The PDK used here is IHP SG13G2 with a modified .lib file: the timing, capacitance and power values were changed, while the .lef, .gds and wire RC files are unchanged. All results below are for the modified .lib, and differ from what the original PDK gives.

`src/rtl/la_trigger_engine.sv`:
```
// Trigger engine for the logic analyser: per-channel edge/level qualifiers combined
// in OR / AND-ACC / AND-COIN / SEQ modes, with occurrence count, holdoff and timestamp.
module la_trigger_engine #(
    parameter int unsigned CH_NUM = 8,
    parameter int unsigned CNT_W  = 16,
    parameter int unsigned TS_W   = 24
) (
    input  logic                  sys_clk,
    input  logic                  sys_rst,
    input  logic                  arm,
    input  logic                  disarm,
    input  logic [CH_NUM-1:0]     probe_in,
    input  logic [3*CH_NUM-1:0]   cfg_code,
    input  logic [1:0]            cfg_mode,
    input  logic [CNT_W-1:0]      cfg_count,
    input  logic [CNT_W-1:0]      cfg_holdoff,
    output logic                  armed,
    output logic                  trig_pulse,
    output logic                  triggered,
    output logic [CNT_W-1:0]      event_cnt,
    output logic [TS_W-1:0]       trig_time
);

    localparam int unsigned PTR_W = (CH_NUM > 1) ? $clog2(CH_NUM) : 1;

    localparam logic [1:0] MODE_OR   = 2'd0;
    localparam logic [1:0] MODE_ACC  = 2'd1;
    localparam logic [1:0] MODE_COIN = 2'd2;
    localparam logic [1:0] MODE_SEQ  = 2'd3;

    typedef enum logic [1:0] {S_IDLE, S_HOLDOFF, S_SEARCH, S_DONE} state_t;

    state_t                state, state_nxt;
    logic [CH_NUM-1:0]     s1, s2, s3;
    logic [3*CH_NUM-1:0]   code_q;
    logic [1:0]            mode_q;
    logic [CNT_W-1:0]      count_q, holdoff_q, hold_cnt;
    logic [CH_NUM-1:0]     sticky;
    logic [PTR_W-1:0]      seq_ptr, seq_exp;
    logic                  seq_found, seq_more, seq_hit;
    logic                  evt_c, evt_q;
    logic [TS_W-1:0]       ts_cnt, ts_inc;
    logic [CNT_W-1:0]      cnt_inc, count_n;
    logic [CH_NUM-1:0]     en, edge_ch, hit;
    logic                  restart, searching;
    logic                  armed_d, trig_pulse_d, triggered_d;
    logic [CNT_W-1:0]      event_cnt_d;
    logic [TS_W-1:0]       trig_time_d;

    // A simultaneous disarm wins over arm
    assign restart   = arm & ~disarm;
    assign searching = (state == S_SEARCH) & ~arm & ~disarm;
    assign cnt_inc   = (&event_cnt) ? event_cnt : event_cnt + CNT_W'(1);
    assign ts_inc    = (&ts_cnt) ? ts_cnt : ts_cnt + TS_W'(1);
    assign count_n   = (count_q == '0) ? CNT_W'(1) : count_q;

    // Per-channel qualifier: odd codes enable, bit2 selects level, bit1 selects falling/low
    always_comb begin
        en      = '0;
        edge_ch = '0;
        hit     = '0;
        for (int i = 0; i < int'(CH_NUM); i++) begin
            en[i]      = code_q[3*i];
            edge_ch[i] = code_q[3*i] & ~code_q[3*i+2];
            hit[i]     = code_q[3*i] & (code_q[3*i+2]
                         ? (code_q[3*i+1] ? ~s2[i] : s2[i])
                         : (code_q[3*i+1] ? (~s2[i] & s3[i]) : (s2[i] & ~s3[i])));
        end
    end

    // Sequence pointer names the lowest enabled channel at or above it
    always_comb begin
        seq_exp   = '0;
        seq_found = 1'b0;
        seq_more  = 1'b0;
        for (int i = int'(CH_NUM) - 1; i >= 0; i--) begin
            if (en[i] && (PTR_W'(i) >= seq_ptr)) begin
                seq_exp   = PTR_W'(i);
                seq_found = 1'b1;
            end
        end
        for (int i = 0; i < int'(CH_NUM); i++) begin
            if (en[i] && (PTR_W'(i) > seq_exp)) seq_more = 1'b1;
        end
        seq_hit = seq_found & hit[seq_exp];
    end

    always_comb begin
        evt_c = 1'b0;
        case (mode_q)
            MODE_OR:   evt_c = |hit;
            MODE_ACC:  evt_c = (|en) & (&(sticky | hit | ~en));
            MODE_COIN: evt_c = (|en) & (&(hit | ~en));
            MODE_SEQ:  evt_c = seq_hit & ~seq_more;
            default:   evt_c = 1'b0;
        endcase
    end

    // Synchronisers, latched configuration and event pipeline
    always_ff @(posedge sys_clk or posedge sys_rst) begin
        if (sys_rst) begin
            s1        <= '0;
            s2        <= '0;
            s3        <= '0;
            code_q    <= '0;
            mode_q    <= '0;
            count_q   <= '0;
            holdoff_q <= '0;
            hold_cnt  <= '0;
            sticky    <= '0;
            seq_ptr   <= '0;
            evt_q     <= 1'b0;
            ts_cnt    <= '0;
        end else begin
            s1 <= probe_in;
            s2 <= s1;
            s3 <= s2;
            if (restart) begin
                code_q    <= cfg_code;
                mode_q    <= cfg_mode;
                count_q   <= cfg_count;
                holdoff_q <= cfg_holdoff;
                hold_cnt  <= CNT_W'(1);
                sticky    <= '0;
                seq_ptr   <= '0;
                evt_q     <= 1'b0;
                ts_cnt    <= '0;
            end else begin
                evt_q <= searching & evt_c;
                if (searching) begin
                    sticky <= evt_c ? '0 : (sticky | (hit & edge_ch));
                    if (mode_q == MODE_SEQ && seq_hit)
                        seq_ptr <= seq_more ? (seq_exp + PTR_W'(1)) : '0;
                end
                if (state == S_HOLDOFF && hold_cnt != holdoff_q)
                    hold_cnt <= hold_cnt + CNT_W'(1);
                if (state == S_HOLDOFF || state == S_SEARCH)
                    ts_cnt <= ts_inc;
            end
        end
    end

    always_ff @(posedge sys_clk or posedge sys_rst) begin
        if (sys_rst) begin
            state      <= S_IDLE;
            armed      <= 1'b0;
            trig_pulse <= 1'b0;
            triggered  <= 1'b0;
            event_cnt  <= '0;
            trig_time  <= '0;
        end else begin
            state      <= state_nxt;
            armed      <= armed_d;
            trig_pulse <= trig_pulse_d;
            triggered  <= triggered_d;
            event_cnt  <= event_cnt_d;
            trig_time  <= trig_time_d;
        end
    end

    always_comb begin
        state_nxt = state;
        if (disarm) begin
            state_nxt = S_IDLE;
        end else if (arm) begin
            state_nxt = (cfg_holdoff == '0) ? S_SEARCH : S_HOLDOFF;
        end else begin
            case (state)
                S_HOLDOFF: if (hold_cnt == holdoff_q) state_nxt = S_SEARCH;
                S_SEARCH:  if (evt_q && cnt_inc == count_n) state_nxt = S_DONE;
                default:   state_nxt = state;
            endcase
        end
    end

    always_comb begin
        armed_d      = (state_nxt == S_HOLDOFF) || (state_nxt == S_SEARCH);
        triggered_d  = (state_nxt == S_DONE);
        trig_pulse_d = (state == S_SEARCH) && (state_nxt == S_DONE);
        event_cnt_d  = event_cnt;
        trig_time_d  = trig_time;
        if (restart)
            event_cnt_d = '0;
        else if (searching && evt_q)
            event_cnt_d = cnt_inc;
        if (trig_pulse_d)
            trig_time_d = ts_inc;
    end

endmodule

```
`config.mk`:
```
export PLATFORM = ihp-sg13g2
export DESIGN_NAME = la_trigger_engine
export DESIGN_NICKNAME = d
export VERILOG_FILES = /design/src/rtl/la_trigger_engine.sv
export SDC_FILE = /design/constraint.sdc
export NUM_CORES = 1
export LEC_CHECK = 0
export ABC_AREA = 1
export BUFFER_PORTS_ARGS = -buffer_cell sg13g2_buf_2
export CORE_AREA = 20 20 199 291
export CTS_BUF_LIST = sg13g2_buf_16
export DETAILED_ROUTE_END_ITERATION = 7
export DIE_AREA = 0 0 219 311
export GPL_TIMING_DRIVEN = 0
export LIB_FILES = /design/modified/sg13g2_stdcell_typ_1p20V_25C.lib
export SETUP_SLACK_MARGIN = 0.4
export SLEW_MARGIN = 20
export SYNTH_ARGS = -nofsm -noshare
export SYNTH_HDL_FRONTEND = slang
export SYNTH_SLANG_ARGS = --single-unit
export TNS_END_PERCENT = 20
```
`constraint.sdc`:
```
create_clock -name sys_clk -period 3.2 [get_ports sys_clk]
set_clock_uncertainty 0.15 [all_clocks]
set_input_delay 0.48 -clock sys_clk [delete_from_list [all_inputs] [get_ports sys_clk]]
set_output_delay 0.48 -clock sys_clk [all_outputs]
set_load 0.05 [all_outputs]
```
`ihp-sg13g2_excerpts/config.mk`:
```
# Excerpt of ihp-sg13g2/config.mk
# The design's config.mk overrides what is set with ?=.
export DONT_USE_CELLS += \
sg13g2_lgcp_1 \
sg13g2_sighold \
sg13g2_slgcp_1 \
sg13g2_dfrbp_2
export IO_PLACER_V ?= Metal2
export IO_PLACER_H ?= Metal3
export CORE_MARGIN ?= 17.5
export PLACE_DENSITY ?= 0.65
export MIN_ROUTING_LAYER    ?= Metal2
export MAX_ROUTING_LAYER    ?= Metal5
```
`ihp-sg13g2_excerpts/tech.lef`:
```
# Excerpt of ihp-sg13g2/lef/sg13g2_tech.lef
LAYER Metal1
  TYPE ROUTING ;
  DIRECTION HORIZONTAL ;
  PITCH 0.42 ;
  WIDTH 0.16 ;
END Metal1
LAYER Metal2
  TYPE ROUTING ;
  DIRECTION VERTICAL ;
  PITCH 0.48 ;
  WIDTH 0.20 ;
END Metal2
LAYER Metal3
  TYPE ROUTING ;
  DIRECTION HORIZONTAL ;
  PITCH 0.42 ;
  WIDTH 0.20 ;
END Metal3
LAYER Metal4
  TYPE ROUTING ;
  DIRECTION VERTICAL ;
  PITCH 0.48 ;
  WIDTH 0.20 ;
END Metal4
LAYER Metal5
  TYPE ROUTING ;
  DIRECTION HORIZONTAL ;
  PITCH 0.42 ;
  WIDTH 0.20 ;
END Metal5
# Excerpt of ihp-sg13g2/lef/sg13g2_stdcell.lef
SITE CoreSite
  CLASS CORE ;
  SIZE 0.48 BY 3.78 ;
END CoreSite
```
`ihp-sg13g2_excerpts/setRC.tcl`:
```
# Excerpt of ihp-sg13g2/setRC.tcl
# Resistance in kohm and capacitance in pF, per um of wire. Final timing uses extracted values instead.
set_layer_rc -layer Metal2 -resistance 2.53519E-03 -capacitance 1.69121E-04
set_layer_rc -layer Metal3 -resistance 1.54329E-03 -capacitance 1.82832E-04
set_layer_rc -layer Metal4 -resistance 6.31424E-04 -capacitance 1.66454E-04
set_layer_rc -layer Metal5 -resistance 6.84051E-04 -capacitance 8.57431E-05
set_wire_rc -signal -resistance 2.07259E-03 -capacitance 1.73072E-04
set_wire_rc -clock -resistance 2.48603E-03 -capacitance 1.44812E-04
```
`ihp-sg13g2_excerpts/modified/cells.lib`:
```
/* modified .lib: these are not the original PDK's values */
/* An excerpt, not the whole library; the values are the modified ones that the flow read. It holds,
   for a selection of cell families, the type with the most total area after synthesis of the first
   run. Some cells of the worst setup path after layout of the first run are included. Delay tables
   are given for some arcs of that path, cut to the rows and columns near its slews and loads. Of an
   arc's conditions, only those that set its delay on the path are kept. The other tables are
   samples, cut to their first index points. Everything else is left out. */
/* /design/modified/sg13g2_stdcell_typ_1p20V_25C.lib (modified) */
library (sg13g2_stdcell_typ_1p20V_25C) {
  delay_model : table_lookup;
  capacitive_load_unit (1,pf);
  leakage_power_unit : "1pW";
  time_unit : "1ns";
  voltage_unit : "1V";
  input_threshold_pct_fall : 50;
  input_threshold_pct_rise : 50;
  nom_voltage : 1.2;
  output_threshold_pct_fall : 50;
  output_threshold_pct_rise : 50;
  slew_lower_threshold_pct_fall : 20;
  slew_lower_threshold_pct_rise : 20;
  slew_upper_threshold_pct_fall : 80;
  slew_upper_threshold_pct_rise : 80;
  power_lut_template (POWER_7x7ds1) {
    variable_1 : input_transition_time;
    variable_2 : total_output_net_capacitance;
  }
  lu_table_template (TIMING_DELAY_7x7ds1) {
    variable_1 : input_net_transition;
    variable_2 : total_output_net_capacitance;
  }
  power_lut_template (passive_POWER_7x1ds1) {
    variable_1 : input_transition_time;
  }
  cell (sg13g2_a21oi_1) {
    area : 9.072;
    cell_leakage_power : 128.214;
    pin (Y) {
      direction : "output";
      function : "!((A1*A2)+B1)";
      timing () {
        related_pin : "B1";
        timing_sense : negative_unate;
        timing_type : combinational;
        when : "(A1 * !A2)";
        cell_fall (TIMING_DELAY_7x7ds1) {
          index_1 ("0.0966, 0.174");
          index_2 ("0.001, 0.0234, 0.039");
          values ( \
            "0.0365603, 0.100034, 0.131374", \
            "0.0461832, 0.128666, 0.165408" \
          );
        }
      }
    }
    pin (A1) {
      direction : "input";
      capacitance : 0.00298378;
    }
    pin (A2) {
      direction : "input";
      capacitance : 0.003019;
    }
    pin (B1) {
      direction : "input";
      capacitance : 0.00284951;
    }
  }
  cell (sg13g2_and3_1) {
    area : 12.7008;
    cell_leakage_power : 99.7302;
    pin (X) {
      direction : "output";
      function : "(A*B*C)";
      timing () {
        related_pin : "A";
        timing_sense : positive_unate;
        timing_type : combinational;
        cell_rise (TIMING_DELAY_7x7ds1) {
          index_1 ("0.0186, 0.0966");
          index_2 ("0.001, 0.0234");
          values ( \
            "0.0737183, 0.135717", \
            "0.099794, 0.162211" \
          );
        }
      }
    }
    pin (A) {
      direction : "input";
      capacitance : 0.00202858;
    }
    pin (B) {
      direction : "input";
      capacitance : 0.00201153;
    }
    pin (C) {
      direction : "input";
      capacitance : 0.00201798;
    }
  }
  cell (sg13g2_buf_1) {
    area : 7.2576;
    cell_leakage_power : 65.087;
    pin (X) {
      direction : "output";
      function : "A";
      timing () {
        related_pin : "A";
        timing_sense : positive_unate;
        timing_type : combinational;
        cell_fall (TIMING_DELAY_7x7ds1) {
          index_1 ("0.0186, 0.0966, 0.174");
          index_2 ("0.039, 0.0648, 0.108");
          values ( \
            "0.0928031, 0.130109, 0.192495", \
            "0.115105, 0.152441, 0.214835", \
            "0.129039, 0.166475, 0.228843" \
          );
        }
      }
    }
    pin (A) {
      direction : "input";
      capacitance : 0.00212759;
    }
  }
  cell (sg13g2_dfrbpq_1) {
    area : 48.9888;
    cell_leakage_power : 265.468;
    pin (Q) {
      direction : "output";
      function : "IQ";
      timing () {
        related_pin : "CLK";
        timing_sense : non_unate;
        timing_type : rising_edge;
        cell_rise (TIMING_DELAY_7x7ds1) {
          index_1 ("0.0186, 0.0966");
          index_2 ("0.001, 0.0234");
          values ( \
            "0.110982, 0.157305", \
            "0.137657, 0.184388" \
          );
        }
      }
    }
    pin (CLK) {
      direction : "input";
      capacitance : 0.00227114;
      internal_power () {
        rise_power (passive_POWER_7x1ds1) {
          index_1 ("0.0186, 0.0966");
          values ( \
            "0.00972118, 0.00938124" \
          );
        }
      }
    }
    pin (D) {
      direction : "input";
      capacitance : 0.00116409;
    }
    pin (RESET_B) {
      direction : "input";
      capacitance : 0.00417106;
    }
    ff (IQ,IQN) {
      clear : "RESET_B'";
      clocked_on : "CLK";
      next_state : "D";
    }
  }
  cell (sg13g2_inv_1) {
    area : 5.4432;
    cell_leakage_power : 59.853;
    pin (Y) {
      direction : "output";
      function : "!(A)";
    }
    pin (A) {
      direction : "input";
      capacitance : 0.00318287;
    }
  }
  cell (sg13g2_inv_2) {
    area : 7.2576;
    pin (Y) {
      direction : "output";
      function : "!(A)";
      timing () {
        related_pin : "A";
        timing_sense : negative_unate;
        timing_type : combinational;
        cell_rise (TIMING_DELAY_7x7ds1) {
          index_1 ("0.0186, 0.0966");
          index_2 ("0.0468, 0.078");
          values ( \
            "0.0649126, 0.0982127", \
            "0.0975713, 0.132207" \
          );
        }
      }
    }
    pin (A) {
      direction : "input";
      capacitance : 0.00629912;
    }
  }
  cell (sg13g2_mux2_1) {
    area : 18.144;
    cell_leakage_power : 214.315;
    pin (X) {
      direction : "output";
      function : "(!S*A0)+(S*A1)";
      timing () {
        related_pin : "A0";
        timing_sense : positive_unate;
        timing_type : combinational;
        cell_rise (TIMING_DELAY_7x7ds1) {
          index_1 ("0.0186, 0.0966, 0.174");
          index_2 ("0.001, 0.0234");
          values ( \
            "0.0396589, 0.0751092", \
            "0.0574862, 0.0931036", \
            "0.0696176, 0.105683" \
          );
        }
      }
    }
    pin (A0) {
      direction : "input";
      capacitance : 0.00275274;
    }
    pin (A1) {
      direction : "input";
      capacitance : 0.00285576;
    }
    pin (S) {
      direction : "input";
      capacitance : 0.00499981;
    }
  }
  cell (sg13g2_nand2_1) {
    area : 7.2576;
    cell_leakage_power : 86.9328;
    pin (Y) {
      direction : "output";
      function : "!(A*B)";
      internal_power () {
        related_pin : "B";
        rise_power (POWER_7x7ds1) {
          index_1 ("0.0186, 0.0966");
          index_2 ("0.001, 0.0234, 0.039");
          values ( \
            "0.00245523, 0.00264093, 0.00260987", \
            "0.00226322, 0.00246959, 0.00247613" \
          );
        }
      }
    }
    pin (A) {
      direction : "input";
      capacitance : 0.00323224;
    }
    pin (B) {
      direction : "input";
      capacitance : 0.00333549;
    }
  }
  cell (sg13g2_nand4_1) {
    area : 10.8864;
    pin (Y) {
      direction : "output";
      function : "!(A*B*C*D)";
      timing () {
        related_pin : "A";
        timing_sense : negative_unate;
        timing_type : combinational;
        cell_fall (TIMING_DELAY_7x7ds1) {
          index_1 ("0.0186, 0.0966");
          index_2 ("0.001, 0.0234, 0.039");
          values ( \
            "0.0319996, 0.132278, 0.20088", \
            "0.0466389, 0.150921, 0.21978" \
          );
        }
      }
    }
    pin (A) {
      direction : "input";
      capacitance : 0.00321555;
    }
    pin (B) {
      direction : "input";
      capacitance : 0.00337158;
    }
    pin (C) {
      direction : "input";
      capacitance : 0.00339256;
    }
    pin (D) {
      direction : "input";
      capacitance : 0.00335926;
    }
  }
  cell (sg13g2_nor2_1) {
    area : 7.2576;
    cell_leakage_power : 53.9003;
    pin (Y) {
      direction : "output";
      function : "!(A+B)";
    }
    pin (A) {
      direction : "input";
      capacitance : 0.00270621;
    }
    pin (B) {
      direction : "input";
      capacitance : 0.00259796;
    }
  }
  cell (sg13g2_nor2b_2) {
    area : 12.7008;
    pin (Y) {
      direction : "output";
      function : "!(A+!B_N)";
      timing () {
        related_pin : "A";
        timing_sense : negative_unate;
        timing_type : combinational;
        cell_rise (TIMING_DELAY_7x7ds1) {
          index_1 ("0.0966, 0.174, 0.3294");
          index_2 ("0.001, 0.0468");
          values ( \
            "0.0441226, 0.173929", \
            "0.0530648, 0.202807", \
            "0.0654902, 0.252551" \
          );
        }
      }
    }
    pin (A) {
      direction : "input";
      capacitance : 0.00504777;
    }
    pin (B_N) {
      direction : "input";
      capacitance : 0.00238562;
    }
  }
  cell (sg13g2_o21ai_1) {
    area : 9.072;
    cell_leakage_power : 135.505;
    pin (Y) {
      direction : "output";
      function : "!((A1+A2)*B1)";
      timing () {
        related_pin : "A1";
        timing_sense : negative_unate;
        timing_type : combinational;
        cell_rise (TIMING_DELAY_7x7ds1) {
          index_1 ("0.0186, 0.0966");
          index_2 ("0.001, 0.0234, 0.039");
          values ( \
            "0.0387681, 0.129704, 0.191971", \
            "0.055302, 0.148499, 0.21093" \
          );
        }
      }
      internal_power () {
        related_pin : "B1";
        rise_power (POWER_7x7ds1) {
          index_1 ("0.0186, 0.0966");
          index_2 ("0.001, 0.0234, 0.039");
          values ( \
            "0.00265826, 0.00346437, 0.0034524", \
            "0.00241752, 0.00309389, 0.00315506" \
          );
        }
      }
    }
    pin (A1) {
      direction : "input";
      capacitance : 0.00354013;
    }
    pin (A2) {
      direction : "input";
      capacitance : 0.00350763;
    }
    pin (B1) {
      direction : "input";
      capacitance : 0.00337011;
    }
  }
  cell (sg13g2_or2_1) {
    area : 9.072;
    cell_leakage_power : 70.0859;
    pin (X) {
      direction : "output";
      function : "(A+B)";
      timing () {
        related_pin : "A";
        timing_sense : positive_unate;
        timing_type : combinational;
        cell_fall (TIMING_DELAY_7x7ds1) {
          index_1 ("0.0186, 0.0966");
          index_2 ("0.001, 0.0234");
          values ( \
            "0.0472914, 0.0802618", \
            "0.0622649, 0.0956546" \
          );
        }
      }
    }
    pin (A) {
      direction : "input";
      capacitance : 0.00202437;
    }
    pin (B) {
      direction : "input";
      capacitance : 0.00188364;
    }
  }
  cell (sg13g2_xnor2_1) {
    area : 14.5152;
    cell_leakage_power : 126.599;
    pin (Y) {
      direction : "output";
      function : "!(A^B)";
      timing () {
        related_pin : "A";
        timing_sense : non_unate;
        timing_type : combinational;
        cell_rise (TIMING_DELAY_7x7ds1) {
          index_1 ("0.0186, 0.0966, 0.174");
          index_2 ("0.001, 0.0234");
          values ( \
            "0.0397092, 0.136083", \
            "0.0598146, 0.159566", \
            "0.0723045, 0.179848" \
          );
        }
      }
    }
    pin (A) {
      direction : "input";
      capacitance : 0.00573423;
    }
    pin (B) {
      direction : "input";
      capacitance : 0.00519008;
    }
  }
}
```
The following results are with the modified .lib, not the original.
Yosys cells after proc, flatten, opt, wreduce, memory -nomap -nowiden
Cells that the tools add are included.
- add/subtract/negate cells: 4
- magnitude comparators: 15
- eq/ne operators: 11
- muxes and demuxes: 73
- bitwise logic cells: 73
- reductions and logical operators: 36
- operators with widths (kind ; number):
    two-way mux 16 bit ; 6
    two-way mux 24 bit ; 3
    two-way mux 1 bit ; 41
    AND 1 bit ; 40
    two-way mux 3 bit ; 12
    adder 16 x 1 -> 16 bit (second input constant) ; 2
    == test 16 bit ; 2
    zero test 16 bit ; 2
    OR 8 bit ; 4
    inverter 1 bit ; 27
    adder 24 x 1 -> 24 bit (second input constant) ; 1
    two-way mux 8 bit ; 3
    AND reduction 24 bit ; 1
    logical AND 1 bit ; 19
    != test 16 bit ; 1
    AND reduction 16 bit ; 1
    AND reduction 8 bit ; 2
    OR reduction 8 bit ; 2
    greater-than comparator 3 bit (first input constant) ; 4
    == test 2 bit (second input constant) ; 5
    two-way mux 2 bit ; 5
    nonzero test 2 bit ; 5
    >= comparator 3 bit (first input constant) ; 3
    AND 8 bit ; 1
    other kinds (14) ; 20
- register bits: 179
- input bits: 70
- output and inout port bits: 43
- logic and storage cells: 230

Depth between registers and ports, before layout
Gate-level depths: netlist of the first run.
- word-level depth: 24
- depth in mapped cells: 23
- depth with buffers taken out: 21

Worst setup path after synthesis of the first run
OpenSTA, ideal clock, no wires.
- path kind: reg2reg
- start point: register event_cnt[0]
- end point: register trig_time[10]
- setup time: 0.080 ns
- data arrival time: 1.407 ns
- required time: 2.970 ns
- setup slack: 1.563 ns
- cell stages (with the launch flop): 24
- path buffers: 4
- period minus slack after synthesis: 1.637 ns
- cells stage by stage: dfrbpq_1 -> buf_2 -> nand4_1 -> nor2b_2 -> nand4_1 -> nor2b_2 -> nand4_1 -> nor2b_1 -> nand4_1 -> buf_2 -> buf_4 -> nand2_1 -> nand2_1 -> nand2_1 -> nand2_1 -> or2_1 -> nor2_1 -> nand2_1 -> nand2_1 -> nand3_1 -> inv_2 -> buf_8 -> nand3_1 -> nand2_1
- longest elaborated chain between the ends: 10
- elaborated cells on any way between the ends: 11
- those cells by class: add/sub (1); eq/ne (2); mux (5); reduce/logical (3)
- ends and longest elaborated chain (item ; line ; RTL):
    start: declaration ; 20 ; output logic [CNT_W-1:0] event_cnt,
    start signal: assignment ; 156 ; event_cnt <= event_cnt_d;
    adder 16 x 1 -> 16 bit / AND reduction 16 bit (equally long branches) ; 53 ; assign cnt_inc = (&event_cnt) ? event_cnt : event_cnt + CNT_W'(1);
    two-way mux 16 bit (*) ; 53 ;
    == test 16 bit (*) ; 170 ; S_SEARCH: if (evt_q && cnt_inc == count_n) state_nxt = S_DONE;
    logical AND 1 bit (*) ; 170 ;
    two-way mux 2 bit (*) ; 170 ;
    case mux 2 bit (2 select lines) (*) ; 168 ; case (state)
    two-way mux 2 bit (*) ; 165 ; end else if (arm) begin
    two-way mux 2 bit (*) ; 163 ; if (disarm) begin
    == test 2 bit (*) ; 179 ; trig_pulse_d = (state == S_SEARCH) && (state_nxt == S_DONE);
    logical AND 1 bit (*) ; 179 ;
    end signal: assignment ; 157 ; trig_time <= trig_time_d;
    end: declaration ; 21 ; output logic [TS_W-1:0] trig_time
Mark *: on every way between the ends. The rest lies on a longest branch, timed or not.
A chain may end at the register's enable or synchronous reset.

Final worst setup path of the first run
- start point: register event_cnt[0]
- end point: register armed
- longest elaborated chain between the ends: 10
- elaborated cells on any way between the ends: 12
- those cells by class: add/sub (1); eq/ne (3); mux (5); reduce/logical (3)
- ends and longest elaborated chain (item ; line ; RTL):
    adder 16 x 1 -> 16 bit / AND reduction 16 bit (equally long branches) ; 53 ;
    two-way mux 16 bit (*) ; 53 ;
    == test 16 bit (*) ; 170 ;
    logical AND 1 bit (*) ; 170 ;
    two-way mux 2 bit (*) ; 170 ;
    case mux 2 bit (2 select lines) (*) ; 168 ;
    two-way mux 2 bit (*) ; 165 ;
    two-way mux 2 bit (*) ; 163 ;
    == test 2 x 1 -> 1 bit / == test 2 bit (equally long branches) ; 177 ; armed_d = (state_nxt == S_HOLDOFF) || (state_nxt == S_SEARCH);
    logical OR 1 bit (*) ; 177 ;
    named net armed_d ; 46 ; logic armed_d, trig_pulse_d, triggered_d;
    end signal: assignment ; 153 ; armed <= armed_d;
    end: declaration ; 17 ; output logic armed,
The timed path passes the listed nets; every way through them passes the cells marked *.

Use of the excerpt's cells after synthesis of the first run
- instances and area (cell type ; number ; area of all instances (um2)):
    dfrbpq_1 ; 179 ; 8769.0
    nand2_1 ; 272 ; 1974.1
    o21ai_1 ; 112 ; 1016.1
    inv_1 ; 156 ; 849.1
    mux2_1 ; 39 ; 707.6
    xnor2_1 ; 34 ; 493.5
    nand4_1 ; 23 ; 250.4
    nor2_1 ; 32 ; 232.2
    buf_1 ; 26 ; 188.7
    a21oi_1 ; 12 ; 108.9
    or2_1 ; 3 ; 27.2
    and3_1 ; 2 ; 25.4
    nor2b_2 ; 2 ; 25.4
    inv_2 ; 1 ; 7.3
    other types (14) ; 186 ; 1917.8
    total ; 1079 ; 16592.7

Cell delays on the worst setup path of the routed design of the first run
Loads are pin plus wire capacitance. Wire resistance can move a delay away from a plain table lookup.
- path kind: reg2reg
- clock arrival at the launching flip-flop: 0.1667 ns
- arcs (cell type ; arc ; transitions ; wire delay to the input (ns) ; slew at the input (ns) ; load capacitance (pF) ; arc delay (ns)):
    dfrbpq_1 ; CLK->Q ; rise->rise ; 0.0000 ; 0.0130 ; 0.0090 ; 0.1257
    buf_2 ; A->X ; rise->rise ; 0.0001 ; 0.0330 ; 0.0336 ; 0.0733
    nand4_1 ; A->Y ; rise->fall ; 0.0002 ; 0.0505 ; 0.0186 ; 0.1178
    nor2b_2 ; A->Y ; fall->rise ; 0.0002 ; 0.1293 ; 0.0145 ; 0.0887
    nand4_1 ; A->Y ; rise->fall ; 0.0001 ; 0.0777 ; 0.0205 ; 0.1328
    nor2b_2 ; A->Y ; fall->rise ; 0.0003 ; 0.1409 ; 0.0176 ; 0.1003
    nand4_1 ; A->Y ; rise->fall ; 0.0003 ; 0.0892 ; 0.0236 ; 0.1496
    nor2b_1 ; A->Y ; fall->rise ; 0.0004 ; 0.1575 ; 0.0045 ; 0.0800
    nand4_1 ; A->Y ; rise->fall ; 0.0000 ; 0.0666 ; 0.0031 ; 0.0504
    buf_2 ; A->X ; fall->fall ; 0.0000 ; 0.0435 ; 0.0121 ; 0.0569
    buf_4 ; A->X ; fall->fall ; 0.0001 ; 0.0204 ; 0.0137 ; 0.0468
    buf_1 ; A->X ; fall->fall ; 0.0001 ; 0.0163 ; 0.0417 ; 0.0954
    nand2_1 ; A->Y ; fall->rise ; 0.0001 ; 0.0870 ; 0.0090 ; 0.0396
    nand2_1 ; A->Y ; rise->fall ; 0.0001 ; 0.0317 ; 0.0046 ; 0.0277
    nand2_1 ; B->Y ; fall->rise ; 0.0000 ; 0.0240 ; 0.0076 ; 0.0266
    nand2_1 ; A->Y ; rise->fall ; 0.0001 ; 0.0243 ; 0.0046 ; 0.0264
    or2_1 ; A->X ; fall->fall ; 0.0000 ; 0.0213 ; 0.0039 ; 0.0521
    nor2_1 ; B->Y ; fall->rise ; 0.0000 ; 0.0152 ; 0.0068 ; 0.0588
    nand2_1 ; B->Y ; rise->fall ; 0.0001 ; 0.0612 ; 0.0090 ; 0.0470
    nand2_1 ; A->Y ; fall->rise ; 0.0001 ; 0.0359 ; 0.0132 ; 0.0361
    nand3_1 ; A->Y ; rise->fall ; 0.0002 ; 0.0357 ; 0.0085 ; 0.0538
    inv_2 ; A->Y ; fall->rise ; 0.0001 ; 0.0518 ; 0.0521 ; 0.0839
    buf_8 ; A->X ; rise->rise ; 0.0008 ; 0.0863 ; 0.0200 ; 0.0625
    buf_1 ; A->X ; rise->rise ; 0.0001 ; 0.0171 ; 0.0491 ; 0.1202
    a21oi_1 ; B1->Y ; rise->fall ; 0.0001 ; 0.1330 ; 0.0123 ; 0.0775
- data arrival time: 2.0006 ns
- required time: 3.1247 ns
- setup slack: 1.1240 ns

The following results are with the modified .lib, not the original.
==> results of run 1 <==
-- worst max-delay path by stage --
| stage | cells past startpoint | end |
|---|---|---|
| detailed placement | 25 | trig_time[1] |
| global route | 25 | trig_time[1] |
| global placement | 2 | code_q[10] |
| floorplan | 1 | armed |
| CTS | 25 | trig_time[1] |
| finish | 24 | armed |
-- area by class of cell --
| class | instances | share of cell area, % |
|---|---|---|
| sequential | 179 | 42.7 |
| clock inverter | 13 | 0.344 |
| timing repair buffer | 186 | 8.13 |
| buffer | 41 | 2.13 |
| inverter | 157 | 4.17 |
| clock buffer | 49 | 10.8 |
| multi-input combinational | 702 | 31.8 |
-- flip-flops by register name, summed over array words and instances, names as in the netlist, 16 cells and up --
signal and cells:
trig_time 24, count_q 16, code_q 24, ts_cnt 24
event_cnt 16, hold_cnt 16, holdoff_q 16
-- stage by stage --
| stage | hold WS (ps) | setup TNS (ps) | total power (uW) | setup slack (ps) | cells |
|---|---|---|---|---|---|
| finish | 1.75 | 0 | 6270 | 1120 | 1327 |
| global route | 6.28 | 0 | 6470 | 950 | 1327 |
| CTS | 0.795 | 0 | 6300 | 1140 | 1326 |
| detailed placement | -20.6 | 0 | 3470 | 1180 | 1252 |
| global placement | -19.7 | -61200 | 3470 | -417 | 1191 |
| floorplan | -21.3 | 0 | 3310 | 584 | 1079 |
-- cell usage in the layout, fill, tap and decap left out, drive strengths merged, types with 3 or more instances in the layout --
cell,count
a21o,6
a21oi,12
buf,263
dfrbpq,179
dlygate4sd3,13
inv,170
mux2,39
nand2,295
nand2b,27
nand3,80
nand3b,6
nand4,23
nor2,40
nor2b,5
nor3,8
nor4,9
o21ai,112
or2,3
xnor2,34
-- kinds of logic (layout without fill, tap and decap cells) --
logic type,Yosys count,in the layout,synth area share (%)
xor+xnor,34,34,2.97
mux,39,39,4.26
buf+inv,198,446,7.80
compound gates,131,131,7.30
flops,179,179,52.8
simple gates,498,498,24.8
-- metal layers --
layer | part of all wire, % | wire length (um) | up-vias | GRT usage [%]
Metal1 | - | - | 4080 | -
Metal2 | 55 | 19600 | 3534 | 18.4
Metal3 | 42 | 15000 | 184 | 10.4
Metal4 | 3.5 | 1240 | 0 | 0
Metal5 | 0 | 0 | - | 0
-- timing repair --
| item | in CTS | in global routing |
|---|---|---|
| hold endpoints to repair | 12 | 1 |
| endpoints found under the setup margin | 0 | 0 |
| hold buffers | 12 | 1 |
-- where the power goes --
part / total [uW] / switching (uW) / internal (uW)
registers: 2890 / 77.9 / 2820
logic: 578 / 311 / 266
clock network: 2800 / 811 / 1990
==> impl_metrics.xml, run 1 <==
<?xml version="1.0" encoding="UTF-8"?>
<metrics>
  <group name="clock_network">
    <metric name="path_clk_slew" unit="ps">10</metric>
    <metric name="cts-resized-gates" unit="">0</metric>
    <metric name="cts_max_path_buffers" unit="">3</metric>
    <metric name="htree_num_levels" unit="">5</metric>
    <metric name="cts_sinks" unit="">179</metric>
    <metric name="cts_root_buf" unit="">sg13g2_buf_16</metric>
    <metric name="postCtsSetupBuffers" unit="">0</metric>
    <metric name="tritoncts.num_buffers" unit="">49</metric>
    <metric name="tritoncts" unit="">done</metric>
    <metric name="worstSkewPairLatency" unit="ps">180</metric>
  </group>
  <group name="setup_path">
    <metric name="critical_path_peak_fanout" unit="">8</metric>
    <metric name="ordered_list_of_cells_on_the_worst_path" unit="">buf_2 &gt; nand4_1 &gt; nor2b_2 &gt; nand4_1 &gt; nor2b_2 &gt; nand4_1 &gt; nor2b_1 &gt; nand4_1 &gt; buf_2 &gt; buf_4 &gt; buf_1 &gt; nand2_1 &gt; nand2_1 &gt; nand2_1 &gt; nand2_1 &gt; or2_1 &gt; nor2_1 &gt; nand2_1 &gt; nand2_1 &gt; nand3_1 &gt; inv_2 &gt; buf_8 &gt; buf_1 &gt; a21oi_1</metric>
    <metric name="arrival_worst_endpoint" unit="ps">2000</metric>
    <metric name="timing.critical_path.from" unit="">event_cnt[0]</metric>
    <metric name="reg2regPathDepth" unit="">24</metric>
    <metric name="endpoint_kind" unit="">register</metric>
    <metric name="crit-reg2reg-capture" unit="">armed</metric>
    <metric name="worst-r2r-setup-slack" unit="ps">1120</metric>
    <metric name="critPathLaunchType" unit="">register</metric>
    <metric name="cp.buffers_inverters" unit="">7</metric>
    <metric name="criticalPathCategory" unit="">register to register</metric>
    <metric name="critical-path-slowest-cell" unit="">sg13g2_nand4_1</metric>
    <metric name="critPathMaxStageDelay" unit="ps">150</metric>
    <metric name="cp_top_family" unit="">simple AND/OR/NAND/NOR gates</metric>
    <metric name="critical_path_required_time" unit="ps">3120</metric>
    <metric name="cp_common_cell" unit="">sg13g2_nand2_1</metric>
    <metric name="worst_r2r_startpoint" unit="">event_cnt[0]</metric>
  </group>
  <group name="sta">
    <metric name="timing_hold_violations_final" unit="">0</metric>
    <metric name="max_freq" unit="GHz">0.482</metric>
    <metric name="finalMaxSlewViolations" unit="">0</metric>
    <metric name="fin_crit" unit="ps">2080</metric>
    <metric name="fanout_violations" unit="">1</metric>
    <metric name="timing.max_slew.rel_slack" unit="%">92.2</metric>
    <metric name="worstMarginPinSlew" unit="ps">196</metric>
    <metric name="timing.final.crit_share" unit="%">64.9</metric>
    <metric name="unrepaired_setup_endpoints_after_global_routing" unit="">false</metric>
    <metric name="report.final.setup_viol" unit="">0</metric>
  </group>
  <group name="hold_path">
    <metric name="min-delay-path-class" unit="">register to register</metric>
    <metric name="worstHoldStart" unit="">s2[4]</metric>
    <metric name="holdPathEnd" unit="">s3[4]</metric>
    <metric name="timing.hold.worst_path_depth" unit="">0</metric>
  </group>
  <group name="placed_design">
    <metric name="placement.cell_area" unit="sq um">18100</metric>
    <metric name="dp_hpwl" unit="um">27700</metric>
    <metric name="place_congestion" unit="">0.519</metric>
    <metric name="port-buffer-count" unit="">112</metric>
  </group>
  <group name="global_route">
    <metric name="number_of_global_route_vias_before_repair" unit="">7828</metric>
    <metric name="number_of_antenna_violations_at_the_first_check_in_global_routing" unit="">0</metric>
    <metric name="grt_pass1_wl" unit="um">54400</metric>
    <metric name="grt_max_degree" unit="">17</metric>
    <metric name="grt_usage" unit="%">7.00</metric>
    <metric name="grt.overflow.total" unit="">0</metric>
  </group>
  <group name="route">
    <metric name="detail_route.first_pass.iterations" unit="">5</metric>
    <metric name="avgRoutedWirePerCell" unit="um">27.0</metric>
    <metric name="route.detailed.vias_per_inst" unit="">5.88</metric>
    <metric name="totalWireLength" unit="um">35800</metric>
    <metric name="drc" unit="">0</metric>
    <metric name="routed-via-count" unit="">7798</metric>
    <metric name="initialDrtViolationCount" unit="">421</metric>
    <metric name="ant_nets" unit="">0</metric>
  </group>
  <group name="synth">
    <metric name="synth.yosys.warnings" unit="">1</metric>
    <metric name="synthFlopType" unit="">sg13g2_dfrbpq_1</metric>
    <metric name="post_synth.cell_area_avg" unit="sq um">15.4</metric>
    <metric name="yosys.cell_count.top_type" unit="">sg13g2_nand2_1</metric>
    <metric name="post-synth-top-area-cell" unit="">sg13g2_dfrbpq_1</metric>
    <metric name="ys_types" unit="">28</metric>
    <metric name="synth_area" unit="sq um">16600</metric>
    <metric name="postSynthNetCount" unit="">1149</metric>
    <metric name="list_of_most_frequent_post_synthesis_cells" unit="">sg13g2_nand2_1 (272), sg13g2_dfrbpq_1 (179), sg13g2_inv_1 (156)</metric>
    <metric name="post_synth_inst_count" unit="">1079</metric>
    <metric name="seq_area_frac_synth" unit="%">52.8</metric>
    <metric name="yosys-top-cells-area" unit="">sg13g2_dfrbpq_1 (53%), sg13g2_nand2_1 (12%), sg13g2_o21ai_1 (6.1%)</metric>
    <metric name="yosys.area.top_type_share" unit="%">52.8</metric>
    <metric name="postSynthRegisterBits" unit="">179</metric>
  </group>
  <group name="pwr">
    <metric name="pwr_density_cell" unit="nW/um^2">305</metric>
    <metric name="power.ir.vdd_worst" unit="V">0.00746</metric>
    <metric name="p_leak" unit="uW">1.80</metric>
  </group>
  <group name="status">
    <metric name="failing_checks" unit="">max-fanout violations</metric>
    <metric name="outcome" unit="">complete, but fails checks</metric>
  </group>
  <group name="final_layout">
    <metric name="final-seq-area" unit="sq um">8770</metric>
    <metric name="multi_input_area" unit="sq um">6530</metric>
    <metric name="core_utilization_of_the_finished_layout" unit="%">43.5</metric>
    <metric name="post-route-cell-area" unit="sq um">20600</metric>
    <metric name="syn_to_layout_area_delta" unit="%">23.9</metric>
    <metric name="filler_cells" unit="">2852</metric>
    <metric name="diodes" unit="">0</metric>
    <metric name="fin_nets" unit="">1386</metric>
    <metric name="drive_above_1_share" unit="%">15.8</metric>
  </group>
  <group name="floorplan">
    <metric name="nWellTaps" unit="">0</metric>
    <metric name="die_h" unit="um">311</metric>
    <metric name="core.rowCount" unit="">70</metric>
    <metric name="die_width" unit="um">219</metric>
    <metric name="initial_core_util" unit="%">35.1</metric>
    <metric name="io_pins" unit="">113</metric>
    <metric name="fp.dieArea" unit="sq um">68100</metric>
    <metric name="fp.coreArea" unit="sq um">47200</metric>
  </group>
  <group name="job">
    <metric name="drv_cap" unit="">0</metric>
  </group>
</metrics>
Power figures use the tool's default switching activity.
==> inputs of run 2 (changes only) <==
==> constraint.sdc (replaced) <==
create_clock -name sys_clk -period 1.7 [get_ports sys_clk]
set_clock_uncertainty 0.15 [all_clocks]
set_input_delay 0.255 -clock sys_clk [delete_from_list [all_inputs] [get_ports sys_clk]]
set_output_delay 0.255 -clock sys_clk [all_outputs]
set_load 0.05 [all_outputs]
The following results are with the modified .lib, not the original.
==> impl_metrics.xml, run 2 (synthesized netlist as in run 1, its figures left out) <==
<?xml version="1.0" encoding="UTF-8"?>
<metrics>
  <group name="sta">
    <metric name="timing_hold_violations_final" unit="">0</metric>
    <metric name="worstMarginPinSlew" unit="ps">233</metric>
    <metric name="timing.final.crit_share" unit="%">108</metric>
    <metric name="report.final.setup_viol" unit="">6</metric>
    <metric name="fin_crit" unit="ps">1840</metric>
    <metric name="fanout_violations" unit="">1</metric>
    <metric name="finalMaxSlewViolations" unit="">0</metric>
    <metric name="max_freq" unit="GHz">0.542</metric>
    <metric name="final.setup.tns" unit="ps">-567</metric>
    <metric name="unrepaired_setup_endpoints_after_global_routing" unit="">true</metric>
    <metric name="timing.max_slew.rel_slack" unit="%">90.7</metric>
    <metric name="setup_slack" unit="ps">-143</metric>
  </group>
  <group name="hold_path">
    <metric name="min-delay-path-class" unit="">register to register</metric>
    <metric name="timing.hold.worst_path_depth" unit="">0</metric>
    <metric name="holdPathEnd" unit="">s3[1]</metric>
    <metric name="worstHoldStart" unit="">s2[1]</metric>
  </group>
  <group name="setup_path">
    <metric name="critical_path_peak_fanout" unit="">2</metric>
    <metric name="cp_top_family" unit="">buffers and inverters</metric>
    <metric name="cp_common_cell" unit="">sg13g2_buf_1</metric>
    <metric name="reg2regPathDepth" unit="">35</metric>
    <metric name="critPathMaxStageDelay" unit="ps">130</metric>
    <metric name="critical_path_required_time" unit="ps">1640</metric>
    <metric name="worst_r2r_startpoint" unit="">ts_cnt[0]</metric>
    <metric name="arrival_worst_endpoint" unit="ps">1780</metric>
    <metric name="critPathLaunchType" unit="">register</metric>
    <metric name="crit-reg2reg-capture" unit="">trig_time[3]</metric>
    <metric name="worst-r2r-setup-slack" unit="ps">-140</metric>
    <metric name="endpoint_kind" unit="">register</metric>
    <metric name="criticalPathCategory" unit="">register to register</metric>
    <metric name="cp.buffers_inverters" unit="">30</metric>
    <metric name="critical-path-slowest-cell" unit="">sg13g2_dfrbpq_2</metric>
  </group>
  <group name="final_layout">
    <metric name="diodes" unit="">0</metric>
    <metric name="core_utilization_of_the_finished_layout" unit="%">48.0</metric>
    <metric name="layout.cells.most_common" unit="">sg13g2_nand2_1</metric>
    <metric name="drive_above_1_share" unit="%">21.5</metric>
    <metric name="fin_nets" unit="">1532</metric>
    <metric name="final_cell_mix" unit="">sg13g2_nand2_1 (233), sg13g2_dfrbpq_1 (173), sg13g2_buf_1 (166)</metric>
    <metric name="syn_to_layout_area_delta" unit="%">36.6</metric>
    <metric name="filler_cells" unit="">2709</metric>
    <metric name="post-route-cell-area" unit="sq um">22700</metric>
    <metric name="reg.largest.list" unit="">code_q: 24 flops, trig_time: 24 flops, ts_cnt: 24 flops</metric>
    <metric name="layoutNonFillerInstCount" unit="">1473</metric>
  </group>
  <group name="clock_network">
    <metric name="tritoncts" unit="">done</metric>
    <metric name="cts_sinks" unit="">179</metric>
    <metric name="cts_max_path_buffers" unit="">3</metric>
    <metric name="htree_num_levels" unit="">5</metric>
    <metric name="worstSkewPairLatency" unit="ps">180</metric>
    <metric name="path_clk_slew" unit="ps">10</metric>
    <metric name="cts_root_buf" unit="">sg13g2_buf_16</metric>
    <metric name="tritoncts.num_buffers" unit="">49</metric>
  </group>
  <group name="pwr">
    <metric name="pwr_density_cell" unit="nW/um^2">527</metric>
    <metric name="power.ir.vdd_worst" unit="V">0.00852</metric>
    <metric name="p_leak" unit="uW">1.68</metric>
  </group>
  <group name="route">
    <metric name="route.metal4.wl" unit="um">1950</metric>
    <metric name="avgRoutedWirePerCell" unit="um">26.9</metric>
    <metric name="route.detailed.vias_per_inst" unit="">5.78</metric>
    <metric name="drc" unit="">0</metric>
    <metric name="routed-via-count" unit="">8515</metric>
    <metric name="ant_nets" unit="">0</metric>
    <metric name="wl_metal3" unit="um">16100</metric>
    <metric name="drt-metal2-wl" unit="um">21500</metric>
    <metric name="totalWireLength" unit="um">39600</metric>
    <metric name="initialDrtViolationCount" unit="">444</metric>
    <metric name="detail_route.first_pass.iterations" unit="">4</metric>
  </group>
  <group name="global_route">
    <metric name="grt_pass1_wl" unit="um">59100</metric>
    <metric name="grt_max_degree" unit="">17</metric>
    <metric name="grt.overflow.total" unit="">0</metric>
    <metric name="number_of_global_route_vias_before_repair" unit="">8534</metric>
    <metric name="number_of_antenna_violations_at_the_first_check_in_global_routing" unit="">0</metric>
    <metric name="grt_usage" unit="%">7.57</metric>
  </group>
  <group name="floorplan">
    <metric name="die_h" unit="um">311</metric>
    <metric name="io_pins" unit="">113</metric>
    <metric name="fp.dieArea" unit="sq um">68100</metric>
    <metric name="initial_core_util" unit="%">35.1</metric>
    <metric name="nWellTaps" unit="">0</metric>
    <metric name="fp.coreArea" unit="sq um">47200</metric>
    <metric name="die_width" unit="um">219</metric>
    <metric name="core.rowCount" unit="">70</metric>
  </group>
  <group name="placed_design">
    <metric name="placement.cell_area" unit="sq um">18100</metric>
    <metric name="dp_worst_setup_slack" unit="ps">-312</metric>
    <metric name="port-buffer-count" unit="">112</metric>
    <metric name="dp_hpwl" unit="um">28000</metric>
    <metric name="placed_cells" unit="">1252</metric>
    <metric name="place_congestion" unit="">0.512</metric>
  </group>
  <group name="job">
    <metric name="drv_cap" unit="">0</metric>
  </group>
  <group name="status">
    <metric name="failing_checks" unit="">max-fanout violations, negative setup slack</metric>
    <metric name="outcome" unit="">complete, but fails checks</metric>
  </group>
</metrics>
## run 2: cell count changes in the layout (fill, tap and decap cells not counted), moves of 9 or more
cell	change
sg13g2_buf_2	+21
sg13g2_nor2_1	-9
sg13g2_inv_1	-11
sg13g2_nor2_2	+9
sg13g2_nand2_1	-39
sg13g2_buf_16	+9
sg13g2_buf_8	+11
sg13g2_nand2_2	+39
sg13g2_buf_1	+79
sg13g2_dlygate4sd3_1	+29
## run 2: worst max-delay path by stage
stage	startpoint	slack, ps	depth (start not counted)	end
after CTS	ts_cnt[2]	70	23	trig_time[3]
after global routing	ts_cnt[0]	-230	35	trig_time[3]
final	ts_cnt[0]	-140	35	trig_time[3]
after detailed placement	event_cnt[0]	-310	25	trig_time[13]
after floorplan	event_cnt[0]	70	23	trig_time[10]
after global placement	ts_cnt[0]	-80	21	trig_time[17]
## run 2: layer usage
layer	GRT usage [%]	share of wire (%)
Metal2	19.8	54
Metal3	11.1	41
Metal4	0.370	4.9
Metal5	0	0
## run 2: report_power, final
part | total (uW) | internal (uW) | switching (uW)
Combinational | 1210 | 563 | 646
Clock | 5290 | 3750 | 1540
Sequential | 5450 | 5300 | 148
Total | 11900 | 9610 | 2330
## run 2: cell type report
class	instances	area [sq um]	area share, %
plain buffers	41	506	2.23
clock buffers	49	2220	9.81
clock inverters	13	70.8	0.312
inverters	157	894	3.95
multi-input cells	702	6720	29.7
flip-flops and latches	179	8780	38.7
repair buffers	332	3460	15.3
## run 2: through the flow
| step | hold WS [ps] | power, uW |
|---|---|---|
| 3_3_place_gp | -19.6 | 6490 |
| 3_5_place_dp | -19.9 | 6540 |
| 2_1_floorplan | -21.3 | 6210 |
| 4_1_cts | 0.410 | 11900 |
| 6_report | 4.17 | 11900 |
| 5_1_grt | 0.197 | 12300 |
## run 2: worst reg2reg max path: cells and delay by family, from the launching register on
family | cells | stage delay (ps)
AND/OR/NAND/NOR | 4 | 140
buffers and inverters | 30 | 1300
XOR/XNOR | 1 | 70
flip-flops | 1 | 130
## run 2: timing repair
| item | in CTS | in global routing |
|---|---|---|
| resized for setup | 53 | 78 |
| setup buffers | 104 | 13 |
| endpoints found under the hold margin | 27 | 15 |
| setup endpoints to repair | 78 | 70 |
| hold buffers | 27 | 15 |
| pin swaps | 30 | 52 |
==> inputs of run 3 (changes only) <==
--- a/config.mk
+++ b/config.mk
@@ -13,7 +13,6 @@
 export DIE_AREA = 0 0 219 311
 export GPL_TIMING_DRIVEN = 0
 export LIB_FILES = /design/modified/sg13g2_stdcell_typ_1p20V_25C.lib
-export SETUP_SLACK_MARGIN = 0.4
 export SLEW_MARGIN = 20
 export SYNTH_ARGS = -nofsm -noshare
 export SYNTH_HDL_FRONTEND = slang
The following results are with the modified .lib, not the original.
==> impl_metrics.xml, run 3 (synthesized netlist as in run 1, its figures left out) <==
<?xml version="1.0" encoding="UTF-8"?>
<metrics>
  <group name="floorplan">
    <metric name="core.rowCount" unit="">70</metric>
    <metric name="die_h" unit="um">311</metric>
    <metric name="die_width" unit="um">219</metric>
    <metric name="fp.coreArea" unit="sq um">47200</metric>
    <metric name="fp.dieArea" unit="sq um">68100</metric>
    <metric name="initial_core_util" unit="%">35.1</metric>
    <metric name="io_pins" unit="">113</metric>
    <metric name="nWellTaps" unit="">0</metric>
  </group>
  <group name="job">
    <metric name="drv_cap" unit="">0</metric>
  </group>
  <group name="placed_design">
    <metric name="place_congestion" unit="">0.513</metric>
    <metric name="dp_hpwl" unit="um">27800</metric>
    <metric name="placement.cell_area" unit="sq um">18000</metric>
    <metric name="port-buffer-count" unit="">112</metric>
    <metric name="dp_worst_setup_slack" unit="ps">-331</metric>
  </group>
  <group name="pwr">
    <metric name="p_leak" unit="uW">1.73</metric>
    <metric name="power.ir.vdd_worst" unit="V">0.0153</metric>
    <metric name="pwr_density_cell" unit="nW/um^2">541</metric>
  </group>
  <group name="sta">
    <metric name="unrepaired_setup_endpoints_after_global_routing" unit="">true</metric>
    <metric name="timing.final.crit_share" unit="%">103</metric>
    <metric name="fanout_violations" unit="">1</metric>
    <metric name="worstMarginPinSlew" unit="ps">207</metric>
    <metric name="worst_slack_on_hold_paths" unit="ps">1.35</metric>
    <metric name="timing_hold_violations_final" unit="">0</metric>
    <metric name="timing.max_slew.rel_slack" unit="%">91.8</metric>
    <metric name="finalMaxSlewViolations" unit="">0</metric>
    <metric name="report.final.setup_viol" unit="">1</metric>
    <metric name="setup_slack" unit="ps">-46.2</metric>
    <metric name="max_freq" unit="GHz">0.573</metric>
    <metric name="fin_crit" unit="ps">1750</metric>
  </group>
  <group name="setup_path">
    <metric name="critPathMaxStageDelay" unit="ps">130</metric>
    <metric name="arrival_worst_endpoint" unit="ps">1340</metric>
    <metric name="crit-reg2reg-capture" unit="">trig_time[7]</metric>
    <metric name="critical_path_required_time" unit="ps">1290</metric>
    <metric name="critPathLaunchType" unit="">register</metric>
    <metric name="worst-r2r-setup-slack" unit="ps">90</metric>
    <metric name="reg2regPathDepth" unit="">30</metric>
    <metric name="critical-path-slowest-cell" unit="">sg13g2_dfrbpq_2</metric>
    <metric name="worst_r2r_startpoint" unit="">event_cnt[0]</metric>
    <metric name="critical_path_peak_fanout" unit="">2</metric>
    <metric name="cp_common_cell" unit="">sg13g2_buf_1</metric>
    <metric name="endpoint_kind" unit="">output pin</metric>
    <metric name="ordered_list_of_cells_on_the_worst_path" unit="">buf_1 &gt; buf_1 &gt; buf_1 &gt; buf_1 &gt; buf_1 &gt; buf_1 &gt; buf_1 &gt; buf_1 &gt; buf_1 &gt; buf_1 &gt; buf_1 &gt; buf_1 &gt; buf_1 &gt; buf_1 &gt; buf_1 &gt; buf_1 &gt; buf_1 &gt; buf_1 &gt; buf_1 &gt; buf_1 &gt; buf_1 &gt; buf_1 &gt; buf_4</metric>
    <metric name="criticalPathCategory" unit="">register to output pin</metric>
  </group>
  <group name="global_route">
    <metric name="grt_max_degree" unit="">17</metric>
    <metric name="number_of_antenna_violations_at_the_first_check_in_global_routing" unit="">0</metric>
    <metric name="grt.overflow.total" unit="">0</metric>
    <metric name="grt_pass1_wl" unit="um">55900</metric>
    <metric name="grt_usage" unit="%">7.12</metric>
    <metric name="number_of_global_route_vias_before_repair" unit="">8146</metric>
  </group>
  <group name="clock_network">
    <metric name="tritoncts.num_buffers" unit="">49</metric>
    <metric name="tritoncts" unit="">done</metric>
    <metric name="htree_num_levels" unit="">5</metric>
    <metric name="cts_root_buf" unit="">sg13g2_buf_16</metric>
    <metric name="cts_max_path_buffers" unit="">3</metric>
    <metric name="cts_sinks" unit="">179</metric>
    <metric name="path_clk_slew" unit="ps">10</metric>
    <metric name="worstSkewPairLatency" unit="ps">170</metric>
  </group>
  <group name="final_layout">
    <metric name="fin_nets" unit="">1502</metric>
    <metric name="final_cell_mix" unit="">sg13g2_nand2_1 (251), sg13g2_buf_1 (182), sg13g2_dfrbpq_1 (176)</metric>
    <metric name="diodes" unit="">0</metric>
    <metric name="post-route-cell-area" unit="sq um">21900</metric>
    <metric name="filler_cells" unit="">2760</metric>
    <metric name="multi_input_area" unit="sq um">6640</metric>
    <metric name="drive_above_1_share" unit="%">17.8</metric>
    <metric name="reg.largest.list" unit="">code_q: 24 flops, trig_time: 24 flops, ts_cnt: 24 flops</metric>
    <metric name="syn_to_layout_area_delta" unit="%">31.9</metric>
    <metric name="layout.cells.most_common" unit="">sg13g2_nand2_1</metric>
    <metric name="final-seq-area" unit="sq um">8770</metric>
    <metric name="core_utilization_of_the_finished_layout" unit="%">46.3</metric>
  </group>
  <group name="hold_path">
    <metric name="timing.hold.worst_path_depth" unit="">0</metric>
    <metric name="holdPathEnd" unit="">s3[0]</metric>
    <metric name="min-delay-path-class" unit="">register to register</metric>
    <metric name="worstHoldStart" unit="">s2[0]</metric>
  </group>
  <group name="route">
    <metric name="avgRoutedWirePerCell" unit="um">26.2</metric>
    <metric name="route.detailed.vias_per_inst" unit="">5.75</metric>
    <metric name="drc" unit="">0</metric>
    <metric name="initialDrtViolationCount" unit="">443</metric>
    <metric name="routed-via-count" unit="">8304</metric>
    <metric name="ant_nets" unit="">0</metric>
    <metric name="detail_route.first_pass.iterations" unit="">5</metric>
    <metric name="totalWireLength" unit="um">37900</metric>
  </group>
  <group name="status">
    <metric name="outcome" unit="">complete, but fails checks</metric>
    <metric name="failing_checks" unit="">max-fanout violations, negative setup slack</metric>
  </group>
</metrics>
==> run 3: timing repair <==
action                                  in CTS  in global routing
endpoints found under the setup margin      49                 51
gates resized for setup                     15                 57
pin swaps                                    4                 41
endpoints found under the hold margin       21                  0
hold buffers                                21                  0
setup buffers                               40                 76
==> run 3: cell type report <==
cell class | instances | share of cell area (%)
multi-input combinational | 702 | 30.3
clock buffer | 49 | 10.2
timing repair buffer | 302 | 13.0
inverter | 157 | 3.94
buffer | 41 | 2.15
clock inverter | 13 | 0.323
sequential | 179 | 40.1
==> run 3: how the worst max path moves through the flow <==
stage	end	slack (ps)	depth (start not counted)	from
5_1_grt	event_cnt[0]	-140	23	event_cnt[0]
2_1_floorplan	trig_time[10]	60	23	event_cnt[0]
6_report	event_cnt[0]	-50	23	event_cnt[0]
3_3_place_gp	code_q[6]	-350	2	sys_rst
4_1_cts	trig_time[5]	0.6	24	event_cnt[0]
3_5_place_dp	trig_time[23]	-330	25	event_cnt[0]
==> run 3: critical path, delay by kind of cell (launching register included) <==
| family | cells | cell delay, ps |
|---|---|---|
| buffers and inverters | 23 | 1030 |
| DFF | 1 | 130 |
==> run 3: per-stage QoR <==
| stage | total power (uW) | std cells | setup TNS (ps) |
|---|---|---|---|
| finish | 11800 | 1443 | -46.2 |
| global route | 12200 | 1443 | -791 |
| CTS | 11900 | 1374 | 0 |
| detailed placement | 6540 | 1251 | -10870 |
| global placement | 6500 | 1191 | -58710 |
| floorplan | 6220 | 1079 | 0 |
==> run 3: routing by layer <==
| layer | share of wire [%] | vias to the layer above | track usage [%] | wire, um |
|---|---|---|---|---|
| Metal3 | 40 | 247 | 10.4 | 15100 |
| Metal1 | - | 4314 | - | - |
| Metal5 | 0 | - | 0 | 0 |
| Metal4 | 5.1 | 0 | 0.0957 | 1920 |
| Metal2 | 55 | 3743 | 18.9 | 20800 |
==> run 3: power by group <==
part           switching [uW]  total, uW  internal, uW
logic                     609       1130           517
clock network            1510       5260          3750
registers                 148       5450          5300
total                    2270      11800          9560
